===== config.mk =====
export PLATFORM = ihp-sg13g2
export DESIGN_NAME = instr_encoder
export DESIGN_NICKNAME = d
export VERILOG_FILES = /design/src/rtl/instr_encoder.sv
export SDC_FILE = /design/constraint.sdc
export NUM_CORES = 1
export LEC_CHECK = 0
export BUFFER_PORTS_ARGS = -buffer_cell sg13g2_buf_2
export CORE_MARGIN = 25
export CORE_UTILIZATION = 51
export DETAILED_ROUTE_END_ITERATION = 6
export PLACE_DENSITY = 0.79
export RECOVER_POWER = 25
export SLEW_MARGIN = 25
export SYNTH_ARGS = -nofsm -noshare
export SYNTH_HDL_FRONTEND = slang
export SYNTH_SLANG_ARGS = --single-unit

===== constraint.sdc =====
create_clock -name clk -period 1.3 [get_ports clk]
set_input_delay 0.26 -clock clk [delete_from_list [all_inputs] [get_ports clk]]
set_output_delay 0.26 -clock clk [all_outputs]
set_load 0.01 [all_outputs]

===== src/rtl/instr_encoder.sv =====
// -----------------------------------------------------------------------------
// instr_encoder
//   Turns mnemonic encode requests into 32-bit MIPS instruction words and
//   writes them to consecutive word addresses of an instruction memory.
//
//   Handshakes:
//     - A request is accepted on a rising edge where req_valid && req_ready.
//       req_ready is high only in IDLE while neither done nor full is set.
//       req_valid is not looked at outside IDLE.
//     - A memory write is held (mem_we, mem_addr, mem_wdata stable) from the
//       cycle after the accept until the cycle mem_ack is high. mem_ack is
//       ignored whenever mem_we is low.
//
//   Ports:
//     clk, reset            clock, synchronous active-high reset
//     req_valid/req_ready   request handshake
//     op_sel                mnemonic code (0..12 valid, 13..15 invalid)
//     rs, rt, rd            register fields
//     imm, target           I-type immediate, J-type target
//     mem_we/mem_addr/
//     mem_wdata/mem_ack     instruction-memory write port
//     count                 words written since reset
//     done                  sticky, a SYSCALL word has been written
//     full                  sticky, the last address has been written
//     err                   one-cycle pulse after an invalid op_sel accept
//     state_dbg             current FSM state (debug)
// -----------------------------------------------------------------------------
module instr_encoder #(
  parameter int          ADDR_W    = 10,
  parameter int unsigned BASE_ADDR = 0
) (
  input  logic              clk,
  input  logic              reset,
  input  logic              req_valid,
  output logic              req_ready,
  input  logic [3:0]        op_sel,
  input  logic [4:0]        rs,
  input  logic [4:0]        rt,
  input  logic [4:0]        rd,
  input  logic [15:0]       imm,
  input  logic [25:0]       target,
  output logic              mem_we,
  output logic [ADDR_W-1:0] mem_addr,
  output logic [31:0]       mem_wdata,
  input  logic              mem_ack,
  output logic [ADDR_W:0]   count,
  output logic              done,
  output logic              full,
  output logic              err,
  output logic [1:0]        state_dbg
);

  typedef enum logic [1:0] {
    ST_IDLE  = 2'd0,
    ST_WRITE = 2'd1,
    ST_STOP  = 2'd2
  } state_t;

  localparam logic [ADDR_W-1:0] BASE     = ADDR_W'(BASE_ADDR);
  localparam logic [ADDR_W-1:0] LAST     = '1;
  localparam logic [31:0]       SYS_WORD = 32'h0000_000C;

  state_t              state_q,     state_d;
  logic                mem_we_q,    mem_we_d;
  logic [ADDR_W-1:0]   mem_addr_q,  mem_addr_d;
  logic [31:0]         mem_wdata_q, mem_wdata_d;
  logic [ADDR_W:0]     count_q,     count_d;
  logic                done_q,      done_d;
  logic                full_q,      full_d;
  logic                err_q,       err_d;

  logic [31:0] enc_word;
  logic        enc_ok;

  // Instruction encoding; unused fields are left at zero.
  always_comb begin
    enc_word = 32'h0;
    enc_ok   = 1'b1;
    case (op_sel)
      4'd0:  enc_word = 32'h0000_0000;                        // NOOP
      4'd1:  enc_word = {6'b100011, rs, rt, imm};             // LW
      4'd2:  enc_word = {6'b101011, rs, rt, imm};             // SW
      4'd3:  enc_word = {6'b000010, target};                  // J
      4'd4:  enc_word = {6'b000011, target};                  // JAL
      4'd5:  enc_word = {6'b000101, rs, rt, imm};             // BNE
      4'd6:  enc_word = {6'b001110, rs, rt, imm};             // XORI
      4'd7:  enc_word = {6'b001000, rs, rt, imm};             // ADDI
      4'd8:  enc_word = {6'b000000, rs, 15'b0, 6'b001000};    // JR
      4'd9:  enc_word = {6'b000000, rs, rt, rd, 5'b0, 6'b100000}; // ADD
      4'd10: enc_word = {6'b000000, rs, rt, rd, 5'b0, 6'b100010}; // SUB
      4'd11: enc_word = {6'b000000, rs, rt, rd, 5'b0, 6'b101010}; // SLT
      4'd12: enc_word = SYS_WORD;                             // SYSCALL
      default: enc_ok = 1'b0;
    endcase
  end

  assign req_ready = (state_q == ST_IDLE) && !done_q && !full_q;

  always_comb begin
    state_d     = state_q;
    mem_we_d    = mem_we_q;
    mem_addr_d  = mem_addr_q;
    mem_wdata_d = mem_wdata_q;
    count_d     = count_q;
    done_d      = done_q;
    full_d      = full_q;
    err_d       = 1'b0;
    case (state_q)
      ST_IDLE: begin
        if (req_valid && req_ready) begin
          if (enc_ok) begin
            mem_wdata_d = enc_word;
            mem_we_d    = 1'b1;
            state_d     = ST_WRITE;
          end else begin
            // Rejected request: flag it, nothing else moves.
            err_d = 1'b1;
          end
        end
      end
      ST_WRITE: begin
        if (mem_ack) begin
          mem_we_d = 1'b0;
          count_d  = count_q + (ADDR_W+1)'(1);
          state_d  = ST_IDLE;
          // The address saturates at the last word instead of wrapping.
          if (mem_addr_q == LAST) begin
            full_d  = 1'b1;
            state_d = ST_STOP;
          end else begin
            mem_addr_d = mem_addr_q + ADDR_W'(1);
          end
          // Only SYSCALL encodes to this exact word.
          if (mem_wdata_q == SYS_WORD) begin
            done_d  = 1'b1;
            state_d = ST_STOP;
          end
        end
      end
      default: begin
        // ST_STOP: leaves only through reset.
      end
    endcase
  end

  always_ff @(posedge clk) begin
    if (reset) begin
      state_q     <= ST_IDLE;
      mem_we_q    <= 1'b0;
      mem_addr_q  <= BASE;
      mem_wdata_q <= 32'h0;
      count_q     <= '0;
      done_q      <= 1'b0;
      full_q      <= 1'b0;
      err_q       <= 1'b0;
    end else begin
      state_q     <= state_d;
      mem_we_q    <= mem_we_d;
      mem_addr_q  <= mem_addr_d;
      mem_wdata_q <= mem_wdata_d;
      count_q     <= count_d;
      done_q      <= done_d;
      full_q      <= full_d;
      err_q       <= err_d;
    end
  end

  assign mem_we    = mem_we_q;
  assign mem_addr  = mem_addr_q;
  assign mem_wdata = mem_wdata_q;
  assign count     = count_q;
  assign done      = done_q;
  assign full      = full_q;
  assign err       = err_q;
  assign state_dbg = state_q;

endmodule

After elaboration in Yosys (flattened, before gate mapping):

Index checks and enable logic that the tools add are counted.

* output and inout port bits: 60
* register bits after elaboration: 59

* reduce and logical (&&, ||, !) cells: 16
* bitwise logic cells: 3
* equal/unequal tests: 18
* multiplexer cells: 13
* $add $sub $neg: 2

Operators with widths (number)
* 32-bit case mux with 12 select lines: 1
* 32-bit by 4-bit == test with 1-bit output (second input constant): 1
* 4-bit == test (second input constant): 5
* 4-bit by 3-bit == test with 1-bit output (second input constant): 4
* 13-bit OR reduction: 1
* 3-bit AND reduction: 4
* 11-bit by 1-bit adder with 11-bit output (second input constant): 1
* 10-bit by 1-bit adder with 10-bit output (second input constant): 1
* 10-bit == test (second input constant): 1
* 2-bit two-way mux: 5
* 4-bit by 2-bit == test with 1-bit output (second input constant): 2
* 1-bit two-way mux: 5
* 4-bit by 1-bit == test with 1-bit output (second input constant): 1
* 4-bit zero test: 1
* 2-bit inequality test (second input constant): 2
* 2-bit case mux with 2 select lines: 1
* 4-bit AND reduction: 1
* 1-bit logical AND: 3
* 1-bit inverter: 3
* 3-bit OR reduction: 1
* 2-bit by 1-bit == test with 1-bit output (second input constant): 1
* 1-bit zero test: 2
* 2-bit zero test: 1
* 2-bit by 1-bit inequality test with 1-bit output (second input constant): 1
* 3 further kinds: 3

Depth between registers and ports, before layout:

Gate-level depths: netlist of the first run.

* depth after elaboration: 6
* gate-level depth with buffers: 8
* gate-level depth less buffers: 5

Least setup slack after synthesis of the first run:

OpenSTA, ideal clock, no wires.

* path kind: reg-to-reg
* start: register state_q[0], in the netlist state_dbg[0]
* end: register mem_wdata_q[14], in the netlist mem_wdata[14]
* stages on the path, launching flop included: 9
* data required time: 1.174 ns
* arrival: 1.065 ns
* path slack: 0.110 ns
* setup time: 0.126 ns
* cell sequence: dfrbpq_1 -> nor4_2 -> and2_1 -> buf_8 -> o21ai_1 -> buf_4 -> buf_8 -> a221oi_1 -> nor3_1

* word-level cells in the longest chain between the ends: 5

Ends and longest elaborated chain
* start, declared: line 63 `state_t state_q, state_d;`
* start signal, assigned: line 157 `state_q <= state_d;`
* 2-bit zero test: line 97 `assign req_ready = (state_q == ST_IDLE) && !done_q && !full_q;`
* 1-bit logical AND (2 in series): line 97
* named net req_ready: line 35 `output logic req_ready,`
* 1-bit logical AND: line 110 `if (req_valid && req_ready) begin`
* 3-bit AND reduction (no source line)
* end signal, assigned: line 160 `mem_wdata_q <= mem_wdata_d;`
* end, declared: line 66 `logic [31:0] mem_wdata_q, mem_wdata_d;`

The timed path passes the listed nets, and every way through them passes these cells.
A chain may end at the register's enable or synchronous reset.

Worst setup path after layout of the first run:

* start: register state_q[0], in the netlist state_dbg[0]
* end: register count_q[10], in the netlist count[10]

* word-level cells in the longest chain between the ends: 2

Ends and longest elaborated chain
* 2-bit by 1-bit == test with 1-bit output: line 108 `case (state_q)`
* 2-bit AND reduction (no source line)
* end signal, assigned: line 161 `count_q <= count_d;`
* end, declared: line 67 `logic [ADDR_W:0] count_q, count_d;`

No other way between the ends.

==> results_dict.tcl, run 1 <==
set metrics [dict create \
    synth_seq_cells 57 \
    place_hpwl_um 12600 \
    p_int_mw 3.62 \
    globalRoute.totalOverflow 0 \
    drt-total-wl_um 15300 \
    maxCapViolations 0 \
    nNetsFinal 643 \
    yosysSeqAreaShare 0.484 \
    initial_utilization 0.535 \
    seqPwrFrac 0.566 \
    startpoint "state_dbg[0]" \
    dp.cells 553 \
    syn_area_per_cell_sq_um 16.1 \
    timing.fmax_ghz 0.813 \
    cts_sinks 57 \
    hold_violations 0 \
    cts_tree "built" \
    layout.cells.non_filler 583 \
    port_buffers 123 \
    whs_ns 0.124 \
    die-height_um 156 \
    slew_headroom 0.895 \
    root_buffer "buf_4" \
    first_global_vias 3292 \
    taps 0 \
    drc 0 \
    vdd_drop_max_v 0.00410 \
    switching_share 0.188 \
    coreArea_sq_um 10800 \
    worstPathMaxFanout 5 \
    finalCritPeriodShare 0.946 \
    hold_buffers 0 \
    cts-buffers-inserted 17 \
    hp-start "target[5]" \
    crit_arrival_ns 1.43 \
    antenna_left 0 \
    route.metal3.wl_um 6720 \
    wl_per_cell_um 26.3 \
    slew_viol_final 0 \
    viasPerCell 5.69 \
    fin_total_pwr_mw 4.46 \
    skew_ns 0.00178 \
    syn_inst 358 \
    netlist_area_sq_um 5770 \
    p_sw_uw 836 \
    finalSetupViolCount 0 \
    path_clk_slew_ns 0.03 \
    final_area_sq_um 7760 \
    htreeDepth 4 \
    drtPass1Iterations 4 \
    dieArea_sq_um 24500 \
    p_clk_frac 0.326 \
    power.leakage_nw 223 \
    clockBufferDepth 2 \
    ys_warn_count 1 \
    final_cell_mix "buf_2 (105), buf_1 (68), tiehi (57)" \
    wl_metal2_um 8070 \
    num_vias 3315 \
    fillers 557 \
    end_kind "register" \
    power_density_nw_per_um2 575 \
    final_common_cell "buf_2" \
    drv_fanout 1 \
    wl_metal4_um 500 \
    die_w_um 156 \
    area_growth_pct 34.4 \
    p_comb_frac 0.108 \
    violations "max-fanout violations" \
    ios 125 \
    period_needed_ns 1.23 \
    antenna_found_initial 0 \
    rows 27 \
    grt_pass1_wl_um 22800 \
    grt_usage 0.0852 \
    ys_types 34 \
    min_path_type "input pin to register" \
    post_dp_cell_area_sq_um 7290 \
    place_congestion 0.576 \
    cp.required_ns 1.50 \
    grt_max_degree 17 \
    antenna_cells 0 \
    path_class "register to register" \
    cp-start-kind "register" \
    drive_above_1_share 0.226 \
    r2r_start "state_dbg[0]" \
    status "finished with violations" \
    worst_slew_pin_slew_ns 0.263 \
    insertion_delay_ns 0.33 \
    drtIter0Drc 267 \
]
## cells in the mapped netlist
master | instances | area (sq um)
mux2_1 | 2 | 36.3
nor4_1 | 9 | 98.0
nand3_1 | 15 | 136
buf_2 | 7 | 63.5
and3_1 | 5 | 63.5
nand2b_1 | 2 | 18.1
a21oi_2 | 2 | 29.0
xnor2_1 | 10 | 145
buf_8 | 3 | 70.8
xor2_1 | 8 | 116
or4_1 | 1 | 14.5
nor3_2 | 2 | 32.7
dfrbpq_1 | 57 | 2790
buf_16 | 1 | 45.4
tielo | 1 | 7.26
nor2_2 | 1 | 10.9
nand3b_1 | 3 | 38.1
nand2_1 | 15 | 109
and2_1 | 3 | 27.2
o21ai_1 | 15 | 136
nand4_1 | 7 | 76.2
nor2_1 | 53 | 385
nor4_2 | 1 | 21.8
nor2b_1 | 5 | 45.4
a221oi_1 | 23 | 334
a21oi_1 | 32 | 290
or2_1 | 3 | 27.2
nand2_2 | 1 | 10.9
nor3_1 | 30 | 272
a22oi_1 | 7 | 75.9
tiehi | 1 | 7.26
buf_1 | 15 | 109
inv_1 | 15 | 81.6
buf_4 | 3 | 43.5
## cells by family after synthesis
| kind of cell | synth area share |
|---|---|
| multiplexers | 0.00629 |
| AND/OR/NAND/NOR | 0.240 |
| other | 0.00252 |
| flip-flops | 0.484 |
| buffers and inverters | 0.0717 |
| AO/OA/AOI/OAI | 0.150 |
| XOR/XNOR | 0.0453 |
## critical path, stage by stage, from the launching register on
cell and delay [ns]:
dfrbpq_2 0.20, buf_8 0.08, nand3b_1 0.12, buf_1 0.13, nor3_2 0.15, buf_2 0.12
nand4_1 0.11, xor2_1 0.13, nor2_1 0.07
## cell type report
cell class                      instances  area, sq um  area share
Timing Repair Buffer                  174         1470       0.189
Clock buffer                           17          392      0.0505
Inverter                               15         81.6      0.0105
Sequential cell                        57         2790       0.360
Clock inverter                          7         38.1     0.00491
Multi-Input combinational cell        255         2560       0.330
Tie cell                               58          421      0.0543
## registers in the layout, indices dropped and copies added, names as in the netlist
name,flops
full,1
count,11
mem_addr,10
done,1
state_dbg,2
mem_wdata,31
err,1
## power by group through the flow
stage	registers (mW)	logic [mW]	clock network (mW)
6_report	2.53	0.482	1.45
5_1_grt	2.53	0.537	1.55
4_1_cts	2.52	0.479	1.48
3_5_place_dp	2.54	0.477	0
3_3_place_gp	2.54	0.465	0
2_1_floorplan	2.55	0.257	0
## metrics by stage
| stage | util | TNS, ns | setup slack, ns |
|---|---|---|---|
| 3_5_place_dp | 0.677 | 0 | 0.0162 |
| 6_report | 0.720 | 0 | 0.0696 |
| 4_1_cts | 0.717 | 0 | 0.0251 |
| 2_1_floorplan | - | 0 | 0.110 |
| 5_1_grt | 0.720 | -0.0383 | -0.0335 |
| 3_3_place_gp | 0.677 | 0 | 0.0655 |
## timing repair
item                       4_1_cts  5_1_grt
hold endpoints to repair         0        0
setup endpoints to repair        1       15
gates cloned                     0        0
pin swaps                        1        3
gates resized for setup          0        7
setup buffers                    1        5
## final timing paths
| check | slack (ns) | cells past startpoint | endpoint |
|---|---|---|---|
| worst max-delay path | 0.07 | 8 | count[10] |
| worst min-delay path | 0.12 | 3 | mem_wdata[5] |
| worst max register to register | 0.07 | 8 | count[10] |
| worst min register to register | 0.31 | 2 | mem_wdata[27] |
## routing by layer
| metal | GRT usage | part of all wire | vias to the layer above |
|---|---|---|---|
| Metal1 | - | - | 1709 |
| Metal2 | 0.213 | 0.53 | 1520 |
| Metal3 | 0.136 | 0.44 | 84 |
| Metal4 | 0 | 0.033 | 2 |
| Metal5 | 0 | 0.0012 | - |
(Power assumes the default switching activity.)
==> run 2, diff against run 1 <==
CORE_UTILIZATION = 35   (was 51)
HOLD_SLACK_MARGIN = 0.12   (was unset)
PLACE_DENSITY = 0.56   (was 0.79)
==> results_dict.tcl, run 2 (synthesis gave the netlist of run 1 again) <==
set metrics [dict create \
    status "finished with violations" \
    violations "max-fanout violations" \
    place_ws_ns -0.00652 \
    htreeDepth 4 \
    route.metal3.wl_um 7200 \
    finalCritPeriodShare 0.930 \
    area_growth_pct 35.1 \
    path_clk_slew_ns 0.03 \
    drv_fanout 1 \
    drtPass1Iterations 4 \
    place_hpwl_um 13000 \
    rows 33 \
    power.leakage_nw 539 \
    cts_tree "built" \
    first_global_vias 3346 \
    fin_total_pwr_mw 4.48 \
    antenna_found_initial 0 \
    coreArea_sq_um 15900 \
    dp.cells 555 \
    final_area_sq_um 7800 \
    critPathSlowestCell "dfrbpq_1" \
    initial_utilization 0.362 \
    cp-start-kind "register" \
    wl_per_cell_um 26.7 \
    fillers 993 \
    antenna_cells 0 \
    taps 0 \
    end_kind "register" \
    finalSetupViolCount 0 \
    vdd_drop_max_v 0.00553 \
    final_common_cell "buf_2" \
    final_cell_mix "buf_2 (104), buf_1 (63), dfrbpq_1 (57), tiehi (57), nor2_1 (53)" \
    drtIter0Drc 159 \
    cpPeakStageDelay_ns 0.20 \
    drive_above_1_share 0.229 \
    antenna_left 0 \
    grt_usage 0.0662 \
    wl_metal4_um 202 \
    clockBufferDepth 2 \
    maxCapViolations 0 \
    viasPerCell 5.42 \
    path_class "register to register" \
    cpLargestDelayFamily "simple AND/OR/NAND/NOR gates" \
    grt_max_degree 17 \
    slew_viol_final 0 \
    min_path_type "input pin to register" \
    crit_arrival_ns 1.39 \
    cts-buffers-inserted 17 \
    cp_num_buf_inv 3 \
    cts_sinks 57 \
    dieArea_sq_um 31800 \
    utilization 0.490 \
    grt_setup_unrepaired "false" \
    timing.fmax_ghz 0.827 \
    insertion_delay_ns 0.33 \
    ios 125 \
    hold_violations 0 \
    fin_ws_ns 0.0912 \
    power_density_nw_per_um2 575 \
    place_congestion 0.556 \
    period_needed_ns 1.21 \
    largest_reg_flops 31 \
    root_buffer "buf_4" \
    grt_pass1_wl_um 22700 \
    num_vias 3149 \
    worst_slew_pin_slew_ns 0.264 \
    post_dp_cell_area_sq_um 7360 \
    wl_metal2_um 8080 \
    drt-total-wl_um 15500 \
    globalRoute.totalOverflow 0 \
    nNetsFinal 641 \
    port_buffers 123 \
    worstPathMaxFanout 7 \
    drc 0 \
    cp.required_ns 1.48 \
    die_w_um 178 \
    layout.cells.non_filler 581 \
    die-height_um 178 \
    path_cells "nor4_2 > and2_1 > o21ai_1 > buf_2 > buf_8 > buf_1 > a221oi_1" \
    slew_headroom 0.895 \
    skew_ns 0.00387 \
]
-- run 2: cell count changes in the layout (fill, tap and decap cells not counted), sizes merged --
| cell | delta |
|---|---|
| dlygate4sd3 | +1 |
| buf | -3 |
-- run 2: worst reg2reg max path, stage by stage (launching register included) --
cell and delay (ns):
dfrbpq_1 0.20, nor4_2 0.17, and2_1 0.15, o21ai_1 0.07
buf_2 0.13, buf_8 0.10, buf_1 0.08, a221oi_1 0.16
-- run 2: routing by layer --
| layer | track usage | part of all wire |
|---|---|---|
| Metal3 | 0.110 | 0.46 |
| Metal2 | 0.161 | 0.52 |
| Metal4 | 0 | 0.013 |
| Metal5 | 0 | 0 |
-- run 2: final cells by class --
cell class                 count  area, sq um  area share
clock buffer                  17          392      0.0503
inverter                      15         81.6      0.0105
sequential                    57         2790       0.358
timing repair buffer         172         1510       0.194
multi-input combinational    255         2560       0.328
tie                           58          421      0.0540
clock inverter                 7         38.1     0.00489
-- run 2: repair_timing --
action                                 in CTS  in global routing
gates resized for setup                     0                  2
setup buffers                               0                  1
setup endpoints to repair                   0                  7
hold buffers                                1                  0
endpoints found under the hold margin       1                  0
-- run 2: path summary, 6_finish.rpt --
check / startpoint / endpoint / slack (ns) / cells past startpoint
min reg2reg: mem_addr[2] / mem_addr[2] / 0.30 / 2
max reg2reg: full / mem_wdata[23] / 0.09 / 7
max: full / mem_wdata[23] / 0.09 / 7
min: op_sel[2] / err / 0.15 / 3
-- run 2: through the flow --
step / hold slack, ns / setup TNS [ns]
6_report: 0.148 / 0
2_1_floorplan: 0.300 / 0
3_5_place_dp: 0.297 / -0.00652
5_1_grt: 0.140 / 0
4_1_cts: 0.128 / 0
3_3_place_gp: 0.295 / 0
-- run 2: power by group --
| part | total (mW) | internal (mW) | switching (mW) |
|---|---|---|---|
| Sequential | 2.52 | 2.48 | 0.0436 |
| Clock | 1.47 | 0.941 | 0.529 |
| Combinational | 0.488 | 0.209 | 0.279 |
| Total | 4.48 | 3.63 | 0.851 |
==> run 3, diff against run 2 <==
ABC_CLOCK_PERIOD_IN_PS = 1050   (was unset)
PLACE_DENSITY = 0.58   (was 0.56)
REMOVE_ABC_BUFFERS = 1   (was unset)
clock period = 1.05 ns   (was 1.3 ns; I/O delays follow)
==> results_dict.tcl, run 3 (synthesis gave the netlist of run 1 again) <==
set metrics [dict create \
    drtIter0Drc 179 \
    viasPerCell 5.19 \
    initial_utilization 0.362 \
    nNetsFinal 731 \
    fin_total_pwr_mw 5.82 \
    layout.cells.non_filler 671 \
    cpPeakStageDelay_ns 0.19 \
    worstPathMaxFanout 7 \
    first_global_vias 3778 \
    rr_worst_depth 8 \
    critPathSlowestCell "dfrbpq_2" \
    period_needed_ns 1.15 \
    final_cell_mix "buf_2 (126), buf_1 (85), tiehi (57)" \
    die-height_um 178 \
    drt-total-wl_um 16800 \
    path_class "register to register" \
    final_area_sq_um 9290 \
    worst_slew_pin_slew_ns 0.218 \
    vdd_drop_max_v 0.00872 \
    r2r_start "state_dbg[0]" \
    post_dp_cell_area_sq_um 7890 \
    cts-buffers-inserted 17 \
    cts_sinks 57 \
    largest_reg_flops 31 \
    whs_ns 0.142 \
    place_hpwl_um 13400 \
    skew_ns 0.00570 \
    hp-start "target[18]" \
    finalSetupViolCount 41 \
    maxCapViolations 0 \
    fin_ws_ns -0.0975 \
    timing.fmax_ghz 0.871 \
    drtPass1Iterations 4 \
    area_growth_pct 61.0 \
    drive_above_1_share 0.303 \
    grt_pass1_wl_um 25500 \
    wl_metal4_um 246 \
    power.leakage_nw 475 \
    hold_depth 3 \
    ios 125 \
    root_buffer "buf_4" \
    cp.required_ns 1.26 \
    insertion_delay_ns 0.33 \
    utilization 0.583 \
    crit_arrival_ns 1.35 \
    holdPathEnd "mem_wdata[18]" \
    slew_viol_final 0 \
    coreArea_sq_um 15900 \
    path_clk_slew_ns 0.03 \
    dp.cells 606 \
    drc 0 \
    slew_headroom 0.913 \
    antenna_left 0 \
    final_common_cell "buf_2" \
    port_buffers 123 \
    globalRoute.totalOverflow 0 \
    rows 33 \
    antenna_cells 0 \
    end_kind "register" \
    die_w_um 178 \
    reg2reg_to "count[7]" \
    finalCritPeriodShare 1.09 \
    num_vias 3485 \
    power_density_nw_per_um2 627 \
    antenna_found_initial 0 \
    clockBufferDepth 2 \
    hold_violations 0 \
    dieArea_sq_um 31800 \
    route.metal3.wl_um 7720 \
    cp-start-kind "register" \
    grt_max_degree 17 \
    crit_top_cell "buf_2" \
    cts_tree "built" \
    drv_fanout 1 \
    grt_usage 0.0729 \
    grt_setup_unrepaired "true" \
    taps 0 \
    min_path_type "input pin to register" \
    violations "max-fanout violations, negative setup slack" \
    r2r_slack_ns -0.1 \
    place_congestion 0.566 \
    status "finished with violations" \
    wl_metal2_um 8840 \
    htreeDepth 4 \
    wl_per_cell_um 25.1 \
    path_cells "buf_2 > nand3b_1 > buf_2 > nor3_2 > buf_8 > nand4_1 > xor2_1 > nor2_1" \
]
==> run 3: area by class of cell <==
type | count | area, sq um
Sequential cell | 57 | 2800
Tie cell | 58 | 421
Multi-Input combinational cell | 255 | 2740
Fill cell | 902 | 6640
Clock buffer | 17 | 392
Inverter | 15 | 81.6
Clock inverter | 7 | 38.1
Timing Repair Buffer | 262 | 2820
==> run 3: metal layers <==
metal	share of wire	track usage
Metal2	0.53	0.175
Metal3	0.46	0.122
Metal4	0.015	0
Metal5	0	0
==> run 3: worst max-delay path by stage <==
stage                 startpoint            end  cells after the start
finish              state_dbg[0]       count[7]                      8
global route        state_dbg[0]       count[7]                      8
CTS                 state_dbg[1]      req_ready                      4
detailed placement  state_dbg[1]  mem_wdata[12]                      8
global placement    state_dbg[1]  mem_wdata[12]                      8
floorplan           state_dbg[0]  mem_wdata[21]                      4
==> run 3: stage by stage <==
step                TNS (ns)  setup WS (ns)
global placement       -2.00        -0.0894
global route           -6.72         -0.200
floorplan             -11.74         -0.405
CTS                    -1.71         -0.116
finish                 -2.20        -0.0975
detailed placement     -2.51         -0.119
==> run 3: where the power goes <==
| part | switching (mW) | total [mW] | internal (mW) |
|---|---|---|---|
| registers | 0.0461 | 3.12 | 3.07 |
| clock network | 0.662 | 1.83 | 1.17 |
| logic | 0.412 | 0.875 | 0.463 |
| total | 1.12 | 5.82 | 4.70 |
==> run 3: repair_timing <==
item / CTS / global route
setup endpoints to repair: 41 / 56
endpoints found under the hold margin: 19 / 7
resized for setup: 27 / 31
setup buffers: 8 / 7
pin swaps: 25 / 22
hold buffers: 20 / 8
==> run 3: worst max-delay path, delay by kind of cell (launching register included) <==
family        cells  cell delay, ns
xor+xnor          1            0.12
simple gates      4            0.42
flops             1            0.19
buf+inv           3            0.30
